===== config.mk =====
export PLATFORM = ihp-sg13g2
export DESIGN_NAME = uart_tx
export DESIGN_NICKNAME = d
export VERILOG_FILES = /design/src/rtl/uart_tx.sv
export SDC_FILE = /design/constraint.sdc
export NUM_CORES = 1
export LEC_CHECK = 0
export BUFFER_PORTS_ARGS = -buffer_cell sg13g2_buf_2
export CORE_MARGIN = 20
export CORE_UTILIZATION = 35
export CTS_CLUSTER_SIZE = 4
export DETAILED_ROUTE_END_ITERATION = 12
export HOLD_SLACK_MARGIN = 0.02
export PLACE_DENSITY_LB_ADDON = 0.12
export RECOVER_POWER = 100
export SKIP_LAST_GASP = 1
export SYNTH_ARGS = -nofsm -noshare
export SYNTH_HDL_FRONTEND = slang
export SYNTH_SLANG_ARGS = --single-unit

===== constraint.sdc =====
create_clock -name clk -period 1.3 [get_ports clk]
set_input_delay 0.065 -clock clk [delete_from_list [all_inputs] [get_ports clk]]
set_output_delay 0.065 -clock clk [all_outputs]
set_load 0.005 [all_outputs]

===== src/rtl/uart_tx.sv =====
// UART transmitter: start bit, 8 data bits LSB first, optional parity, one stop bit.
// Define UART_TX_PARITY_EN to compile in the parity bit (sense chosen by PARITY_ODD).
module uart_tx #(
  parameter int CLKS_PER_BIT = 5208,
  parameter bit PARITY_ODD   = 1'b0
) (
  input  logic       clk,
  input  logic       rst,
  input  logic       tx_start,
  input  logic [7:0] tx_data_in,
  output logic       tx_data_out,
  output logic       tx_busy,
  output logic       tx_done
);

  localparam int BAUD_W = $clog2(CLKS_PER_BIT);
  localparam logic [BAUD_W-1:0] BAUD_LAST = BAUD_W'(CLKS_PER_BIT - 1);

  typedef enum logic [2:0] {
    IDLE,
    START,
    DATA,
`ifdef UART_TX_PARITY_EN
    PARITY,
`endif
    STOP
  } state_t;

  state_t            state_reg;
  logic [BAUD_W-1:0] baud_reg;
  logic [2:0]        bit_cnt_reg;
  logic [7:0]        shift_reg;
  logic              bit_end;

`ifdef UART_TX_PARITY_EN
  logic              parity_reg;
`else
  // PARITY_ODD has no effect when the parity stage is not built.
  if (PARITY_ODD != 1'b0) begin : g_parity_sense_unused
  end
`endif

  assign bit_end = (baud_reg == BAUD_LAST);

  always_ff @(posedge clk) begin
    if (rst) begin
      state_reg   <= IDLE;
      baud_reg    <= '0;
      bit_cnt_reg <= '0;
      shift_reg   <= '0;
      tx_data_out <= 1'b1;
      tx_busy     <= 1'b0;
      tx_done     <= 1'b0;
`ifdef UART_TX_PARITY_EN
      parity_reg  <= 1'b0;
`endif
    end else begin
      tx_done <= 1'b0;
      case (state_reg)
        IDLE: begin
          baud_reg <= '0;
          if (tx_start) begin
            state_reg   <= START;
            shift_reg   <= tx_data_in;
            tx_data_out <= 1'b0;
            tx_busy     <= 1'b1;
`ifdef UART_TX_PARITY_EN
            parity_reg  <= (^tx_data_in) ^ PARITY_ODD;
`endif
          end
        end

        START: begin
          if (bit_end) begin
            baud_reg    <= '0;
            bit_cnt_reg <= '0;
            state_reg   <= DATA;
            tx_data_out <= shift_reg[0];
          end else begin
            baud_reg <= baud_reg + 1'b1;
          end
        end

        DATA: begin
          if (bit_end) begin
            baud_reg  <= '0;
            shift_reg <= shift_reg >> 1;
            if (bit_cnt_reg == 3'd7) begin
`ifdef UART_TX_PARITY_EN
              state_reg   <= PARITY;
              tx_data_out <= parity_reg;
`else
              state_reg   <= STOP;
              tx_data_out <= 1'b1;
`endif
            end else begin
              bit_cnt_reg <= bit_cnt_reg + 3'd1;
              // Line is registered, so present the bit that becomes shift[0] next.
              tx_data_out <= shift_reg[1];
            end
          end else begin
            baud_reg <= baud_reg + 1'b1;
          end
        end

`ifdef UART_TX_PARITY_EN
        PARITY: begin
          if (bit_end) begin
            baud_reg    <= '0;
            state_reg   <= STOP;
            tx_data_out <= 1'b1;
          end else begin
            baud_reg <= baud_reg + 1'b1;
          end
        end
`endif

        STOP: begin
          if (bit_end) begin
            baud_reg  <= '0;
            state_reg <= IDLE;
            tx_busy   <= 1'b0;
            tx_done   <= 1'b1;
          end else begin
            baud_reg <= baud_reg + 1'b1;
          end
        end

        default: begin
          state_reg   <= IDLE;
          baud_reg    <= '0;
          tx_data_out <= 1'b1;
          tx_busy     <= 1'b0;
        end
      endcase
    end
  end

endmodule


==> qor.yml, run 1 <==
status:
  status: "finished clean"
place:
  dp.cells: 211
  io_buffers: 13
  routabilityCongestion: 0.4623
  placedInstanceArea_sq_mm: 0.003184
  pre_cts_slack_ns: 0.09645
  hpwlAfterDp_mm: 3.320
synthesis:
  syn_area_sq_mm: 0.002899
  synth.largest_area_cell: "dfrbpq_1"
  syn_inst: 168
  synth.top_cell.area_share: 0.4900
  ys_types: 33
  synth_area_leaders: "dfrbpq_1, mux2_1, nor2_1, nor2_2, nor3_1"
  ys.flop_type: "dfrbpq_1"
  seq_area_frac_synth: 0.4900
  ys_ff_latch: 29
  synth.avg_cell_area_sq_um: 17.26
  yosys_warnings: 1
power_and_ir_drop:
  internal_power_mw: 1.544
  clockPowerShare: 0.261
  p_sw_frac: 0.1536
  ir_worst_vdd_mv: 3.194
  p_sw_mw: 0.2802
  leakagePower_nw: 293.8
  p_total_mw: 1.825
  powerDensity_mw_per_mm2: 552.6
  pwr-share-seq: 0.685
  p_comb_frac: 0.054
worst_setup_path:
  cp-start-kind: "register"
  path_class: "reg -> reg"
  crit_arrival_ns: 1.28
  critPathBufInv: 1
  critPathTopFamily: "simple AND/OR/NAND/NOR gates"
  cp-end-kind: "register"
  cp.required_ns: 1.38
  critPathMaxStageDelay_ns: 0.23
  worst_path_max_delay_cell: "dfrbpq_1"
  crit_fanout: 8
  worstPathCellList: "or2_1, nor4_1, a21oi_2, buf_4, nor2b_1, nor3_1"
finish:
  antenna_cells: 0
  area_delta_synth_final_pct: 13.89
  drive_above_1_share: 0.1390
  layout.cells.non_filler: 223
  mostFrequentLayoutCells: "dfrbpq_1, tiehi, nor2_1"
  finish.utilization: 0.4187
  largest_register_ffs: 13
  final_cell_area_sq_mm: 0.003302
  num-nets-final: 233
timing:
  timing.final.crit_period_ns: 1.194
  finalClockSkew_ns: 0.003776
  finalMaxSlewViolations: 0
  max_freq_ghz: 0.8376
  tightest_slew_ns: 0.2392
  setup_ws_ns: 0.1062
  finalHoldWorstSlack_ns: 0.03427
  hold_violations: 0
  setup_viol_count_final: 0
  period_share: 0.9183
  totalNegativeSetupSlack_ns: 0
  drv_fanout: 0
  timing.slew.headroom: 0.9046
  grt_setup_unrepaired: "false"
global_routing:
  grt_max_degree: 9
  grt_overflow: 0
  antenna_found_initial: 0
  grtUsageTotal: 0.03799
  first_global_vias: 1255
  grt_pass1_wl_mm: 7.272
flow_run:
  cap_violations: 0
route:
  firstDrtPassIters: 4
  via_per_inst: 5.269
  wirelength_mm: 4.233
  postRouteAntennaNets: 0
  drtIter0Drc: 51
  vias: 1175
  wl_per_cell_um: 18.98
  drc: 0
clock_tree:
  tritoncts_num_sinks: 29
  max-clock-path-buffers: 2
  numCtsBuffers: 9
  path_clk_slew_ns: 0.04
  cts_tree: "done"
  hold_buffers: 0
  clk_latency_ns: 0.22
  clockRootBuffer: "buf_4"
  htreeDepth: 3
floorplanning:
  io_pins: 14
  tap_cells: 0
  die_h_um: 131.0
  die_area_sq_mm: 0.01716
  coreArea_sq_mm: 0.007887
  fp.dieW_um: 131.0
  placementRows: 23
  initial_core_util: 0.3676
hold_path:
  holdCritPathClass: "in -> reg"
[worst register-to-register path: stages (launching register included)]
cell      delay, ns
dfrbpq_1       0.23
or2_1          0.15
nor4_1         0.20
a21oi_2        0.17
buf_4          0.13
nor2b_1        0.07
nor3_1         0.10
[metal layers]
metal	routed length, um	vias up	global-route usage
Metal1	-	674	-
Metal2	2271	491	0.09401
Metal3	1920	10	0.06193
Metal4	42	0	0
Metal5	0	-	0
[power by group through the flow]
stage	clock network (mW)	registers [mW]	logic [mW]
global route	0.544	1.25	0.111
global placement	0	1.26	0.101
CTS	0.502	1.25	0.102
floorplan	0	1.26	0.0735
detailed placement	0	1.26	0.102
finish	0.477	1.25	0.0977
[cells in the mapped netlist (all sizes together), types with 2 or more instances]
cell / n
a21oi: 10
nor2b: 8
nor4: 2
nand3: 7
xor2: 5
and2: 2
nand2b: 4
o21ai: 5
and4: 4
nand4: 3
nor2: 27
nor3: 12
inv: 5
mux2: 7
dfrbpq: 29
buf: 9
or2: 5
a221oi: 3
xnor2: 6
nand2: 10
[repair_timing]
item / 4_1_cts / 5_1_grt
resized for setup: 0 / 1
setup buffers: 0 / 0
setup endpoints to repair: 0 / 2
hold endpoints to repair: 0 / 0
[final cells by class]
| type | instances | area, sq um |
|---|---|---|
| Fill cell | 507 | 4585 |
| Sequential cell | 29 | 1421 |
| Multi-Input combinational cell | 124 | 1279 |
| Timing Repair Buffer | 24 | 217.7 |
| Tie cell | 29 | 210.5 |
| Clock buffer | 9 | 130.6 |
| Inverter | 5 | 27.22 |
| Clock inverter | 3 | 16.33 |
[final timing paths]
kind | from | end | slack [ns] | cells past startpoint
max | baud_reg[3]$_SDFF_PP0_ | shift_reg[5]$_SDFFE_PP0P_ | 0.11 | 6
min reg2reg | bit_cnt_reg[2]$_SDFFE_PP0P_ | bit_cnt_reg[2]$_SDFFE_PP0P_ | 0.31 | 2
min | rst | shift_reg[6]$_SDFFE_PP0P_ | 0.03 | 2
max reg2reg | baud_reg[3]$_SDFF_PP0_ | shift_reg[5]$_SDFFE_PP0P_ | 0.11 | 6
[kinds of logic (layout without fill, tap and decap cells)]
| kind of cell | Yosys count | after routing | synth area share |
|---|---|---|---|
| AO/OA/AOI/OAI | 20 | 20 | 0.07195 |
| XOR/XNOR | 11 | 11 | 0.05507 |
| buffers and inverters | 14 | 41 | 0.05757 |
| flip-flops | 29 | 29 | 0.4900 |
| multiplexers | 7 | 7 | 0.04381 |
| other | 1 | 29 | 0.002503 |
| AND/OR/NAND/NOR | 86 | 86 | 0.2791 |
Note: power is estimated with default switching activity, not from simulation.
==> run 2, diff against run 1 <==
CELL_PAD_IN_SITES_DETAIL_PLACEMENT = 1   (was not set)
CELL_PAD_IN_SITES_GLOBAL_PLACEMENT = 1   (was not set)
==> qor.yml, run 2 (synthesis results as in run 1) <==
status:
  status: "finished clean"
hold_path:
  hp-start: "tx_data_in[7]"
  holdCritPathClass: "in -> reg"
  hold_end: "shift_reg[7]$_SDFFE_PP0P_"
  whs_path_depth: 5
route:
  drtIter0Drc: 41
  firstDrtPassIters: 4
  wl_per_cell_um: 21.52
  postRouteAntennaNets: 0
  drc: 0
  wirelength_mm: 4.821
  via_per_inst: 5.496
  vias: 1231
finish:
  drive_above_1_share: 0.1652
  antenna_cells: 0
  num-nets-final: 234
  mostFrequentLayoutCells: "dfrbpq_1, tiehi, nor2_1"
  n_fill_cell: 569
  finish.utilization: 0.4221
  largest_register_ffs: 13
  area_delta_synth_final_pct: 14.83
floorplanning:
  io_pins: 14
  tap_cells: 0
  fp.dieW_um: 131.0
  coreArea_sq_mm: 0.007887
  die_area_sq_mm: 0.01716
  die_h_um: 131.0
  initial_core_util: 0.3676
  placementRows: 23
timing:
  setup_viol_count_final: 0
  totalNegativeSetupSlack_ns: 0
  finalMaxSlewViolations: 0
  finalClockSkew_ns: 0.002688
  drv_fanout: 0
  period_share: 0.9445
  hold_violations: 0
  grt_setup_unrepaired: "false"
  max_freq_ghz: 0.8144
  tightest_slew_ns: 0.2131
  finalHoldWorstSlack_ns: 0.1100
  timing.final.crit_period_ns: 1.228
  timing.slew.headroom: 0.9150
clock_tree:
  htreeDepth: 3
  clk_latency_ns: 0.22
  path_clk_slew_ns: 0.04
  tritoncts_num_sinks: 29
  numCtsBuffers: 9
  max-clock-path-buffers: 2
  cts_tree: "done"
  clockRootBuffer: "buf_4"
place:
  io_buffers: 13
  hpwlAfterDp_mm: 3.657
  routabilityCongestion: 0.4531
global_routing:
  first_global_vias: 1334
  grt_pass1_wl_mm: 8.092
  grt_overflow: 0
  grt_max_degree: 9
  grtUsageTotal: 0.04261
  antenna_found_initial: 0
worst_setup_path:
  crit_fanout: 5
  reg2regPathDepth: 6
  cp.required_ns: 1.38
  crit_arrival_ns: 1.31
  critPathMaxStageDelay_ns: 0.22
  r2r_start: "baud_reg[1]$_SDFF_PP0_"
  worst_path_max_delay_cell: "dfrbpq_1"
  r2r-end: "state_reg[0]$_SDFFE_PP0P_"
  cp-start-kind: "register"
  path_class: "reg -> reg"
  worstPathCellList: "and3_2, and4_1, buf_2, nand3_1, or2_1, a221oi_1"
  r2r_setup_slack_ns: 0.07
  cp-end-kind: "register"
  critPathBufInv: 1
  critPathTopFamily: "simple AND/OR/NAND/NOR gates"
power_and_ir_drop:
  leakagePower_nw: 273.1
  ir_worst_vdd_mv: 2.819
  powerDensity_mw_per_mm2: 549.9
flow_run:
  cap_violations: 0
[run 2: cell types whose count changed in the layout (fill, tap and decap cells not counted)]
cell	previous run	this run
buf_2	11	12
nor2_1	24	19
nor2_2	3	8
[run 2: worst max-delay path by stage]
stage | depth (start not counted) | endpoint | slack [ns] | start
final | 6 | state_reg[0]$_SDFFE_PP0P_ | 0.07 | baud_reg[1]$_SDFF_PP0_
after global routing | 6 | baud_reg[12]$_SDFF_PP0_ | 0.0008 | baud_reg[0]$_SDFF_PP0_
after floorplan | 8 | baud_reg[10]$_SDFF_PP0_ | 0.13 | baud_reg[0]$_SDFF_PP0_
after global placement | 6 | bit_cnt_reg[0]$_SDFFE_PP0P_ | 0.10 | baud_reg[1]$_SDFF_PP0_
after detailed placement | 6 | bit_cnt_reg[0]$_SDFFE_PP0P_ | 0.06 | baud_reg[1]$_SDFF_PP0_
after CTS | 6 | bit_cnt_reg[0]$_SDFFE_PP0P_ | 0.03 | baud_reg[1]$_SDFF_PP0_
[run 2: tightest hold or removal path: stages]
cell and delay (ns):
buf_2 0.06, inv_1 0.04, nor3_1 0.04, a21oi_1 0.05
a21oi_1 0.06
[run 2: layer usage]
metal | vias up | track usage | routed length (um)
Metal1 | 676 | - | -
Metal2 | 553 | 0.1185 | 2901
Metal3 | 2 | 0.05969 | 1912
Metal4 | 0 | 0 | 6
Metal5 | - | 0 | 0
[run 2: power breakdown]
group          switching, mW  total (mW)  internal, mW
Sequential            0.0107        1.25          1.24
Combinational         0.0558       0.103        0.0467
Clock                  0.219       0.479         0.259
Total                  0.286        1.83          1.54
[run 2: timing repair]
item,CTS,global route
setup buffers,0,1
endpoints found under the setup margin,0,4
hold buffers,0,0
gates resized for setup,0,1
[run 2: area by class of cell]
type | count | area [sq um] | share of cell area
Multi-Input combinational cell | 124 | 1297 | 0.3896
Clock inverter | 3 | 16.33 | 0.004905
Sequential cell | 29 | 1421 | 0.4267
Clock buffer | 9 | 130.6 | 0.03924
Inverter | 5 | 27.22 | 0.008174
Timing Repair Buffer | 25 | 226.8 | 0.06812
Tie cell | 29 | 210.5 | 0.06322
[run 2: through the flow]
step,std cells,setup slack (ns),power [mW],cell area [sq um]
3_5_place_dp,211,0.06283,1.366,3186
6_report,224,0.07218,1.831,3329
2_1_floorplan,196,0.1307,1.334,3103
5_1_grt,224,0.0007918,1.909,3329
4_1_cts,223,0.03349,1.854,3333
3_3_place_gp,211,0.1030,1.363,3186
==> run 3, diff against run 2 <==
CTS_CLUSTER_DIAMETER = 200   (was not set)
RECOVER_POWER = 25   (was 100)
==> qor.yml, run 3 (synthesis results as in run 1) <==
floorplanning:
  initial_core_util: 0.3676
  die_h_um: 131.0
  die_area_sq_mm: 0.01716
  coreArea_sq_mm: 0.007887
  tap_cells: 0
  io_pins: 14
  placementRows: 23
  fp.dieW_um: 131.0
power_and_ir_drop:
  powerDensity_mw_per_mm2: 547.5
  p_total_mw: 1.831
  leakagePower_nw: 272.2
  ir_worst_vdd_mv: 2.819
timing:
  setup_viol_count_final: 0
  drv_fanout: 0
  hold_violations: 0
  setup_ws_ns: 0.07176
  grt_setup_unrepaired: "false"
  period_share: 0.9448
  timing.slew.headroom: 0.9150
  timing.final.crit_period_ns: 1.228
  totalNegativeSetupSlack_ns: 0
  max_freq_ghz: 0.8142
  finalClockSkew_ns: 0.002837
  finalMaxSlewViolations: 0
  tightest_slew_ns: 0.2132
worst_setup_path:
  crit_fanout: 5
  worst_path_max_delay_cell: "dfrbpq_1"
  worstPathCellList: "and3_2, and4_1, buf_2, nand3_1, or2_1, a221oi_1"
  crit_arrival_ns: 1.31
  cp.required_ns: 1.38
  critPathTopFamily: "simple AND/OR/NAND/NOR gates"
  critPathMaxStageDelay_ns: 0.22
  critPathBufInv: 1
  cp-end-kind: "register"
  path_class: "reg -> reg"
  cp-start-kind: "register"
place:
  pre_cts_slack_ns: 0.06283
  hpwlAfterDp_mm: 3.657
  io_buffers: 13
  dp.cells: 211
  routabilityCongestion: 0.4531
  placedInstanceArea_sq_mm: 0.003186
global_routing:
  grt_overflow: 0
  grt_util_metal3: 0.05969
  grt_max_degree: 9
  antenna_found_initial: 0
  grt_use_metal2: 0.1185
  grtUsageTotal: 0.04261
  first_global_vias: 1334
  grt_pass1_wl_mm: 8.092
  use_metal4: 0
  busiest_layer: "Metal2"
clock_tree:
  clockRootBuffer: "buf_4"
  clk_latency_ns: 0.22
  max-clock-path-buffers: 2
  numCtsBuffers: 9
  htreeDepth: 3
  path_clk_slew_ns: 0.04
  cts_tree: "done"
  tritoncts_num_sinks: 29
finish:
  largest_register_ffs: 13
  antenna_cells: 0
  area_delta_synth_final_pct: 15.33
  layout.cells.non_filler: 224
  final_cell_area_sq_mm: 0.003344
  drive_above_1_share: 0.1786
  n_fill_cell: 569
  mostFrequentLayoutCells: "dfrbpq_1, tiehi, nor2_1"
  num-nets-final: 234
hold_path:
  holdCritPathClass: "in -> reg"
route:
  drtIter0Drc: 42
  firstDrtPassIters: 4
  vias: 1245
  wl_per_cell_um: 21.50
  via_per_inst: 5.558
  wirelength_mm: 4.815
  postRouteAntennaNets: 0
  drc: 0
flow_run:
  cap_violations: 0
status:
  status: "finished clean"
[run 3: cell types whose count changed in the layout (fill, tap and decap cells not counted)]
cell and delta:
buf_1 -1, buf_4 +1, nor2_1 -2, nor2_2 +2
[run 3: path summary, 6_finish.rpt]
check	from	slack [ns]	endpoint	cells past startpoint
worst max-delay path	baud_reg[1]$_SDFF_PP0_	0.07	state_reg[0]$_SDFFE_PP0P_	6
worst min-delay path	tx_data_in[7]	0.11	shift_reg[7]$_SDFFE_PP0P_	5
worst max register to register	baud_reg[1]$_SDFF_PP0_	0.07	state_reg[0]$_SDFFE_PP0P_	6
worst min register to register	baud_reg[12]$_SDFF_PP0_	0.31	baud_reg[12]$_SDFF_PP0_	2
[run 3: cell type report]
type	instances	area, sq um	area share
Sequential cell	29	1421	0.4249
Tie cell	29	210.5	0.06294
Multi-Input combinational cell	124	1305	0.3901
Clock buffer	9	130.6	0.03907
Timing Repair Buffer	25	234.1	0.06999
Inverter	5	27.22	0.008139
Clock inverter	3	16.33	0.004883
[run 3: repair_timing]
item	CTS	global route
endpoints found under the setup margin	0	4
setup buffers	0	1
hold buffers	0	0
resized for setup	0	1
[run 3: through the flow]
stage / utilization / hold slack (ns)
2_1_floorplan: - / 0.1949
3_3_place_gp: 0.4040 / 0.2916
3_5_place_dp: 0.4040 / 0.2923
4_1_cts: 0.4226 / 0.1003
5_1_grt: 0.4240 / 0.1224
6_report: 0.4240 / 0.1101
[run 3: worst register-to-register path: cells and delay by family (launching register included)]
family                 cells  stage delay (ns)
AO/OA/AOI/OAI              1             0.11
AND/OR/NAND/NOR            4             0.64
buffers and inverters      1             0.12
flip-flops                 1             0.22
[run 3: where the power goes]
part | switching [mW] | internal [mW]
Combinational | 0.0561 | 0.0467
Clock | 0.219 | 0.259
Sequential | 0.0107 | 1.24
[run 3: per-layer routing]
| metal | up-vias | routed length (um) | share of wire |
|---|---|---|---|
| Metal5 | - | 0 | 0 |
| Metal4 | 0 | 18 | 0.0037 |
| Metal3 | 4 | 1926 | 0.40 |
| Metal2 | 564 | 2869 | 0.60 |
| Metal1 | 677 | - | - |
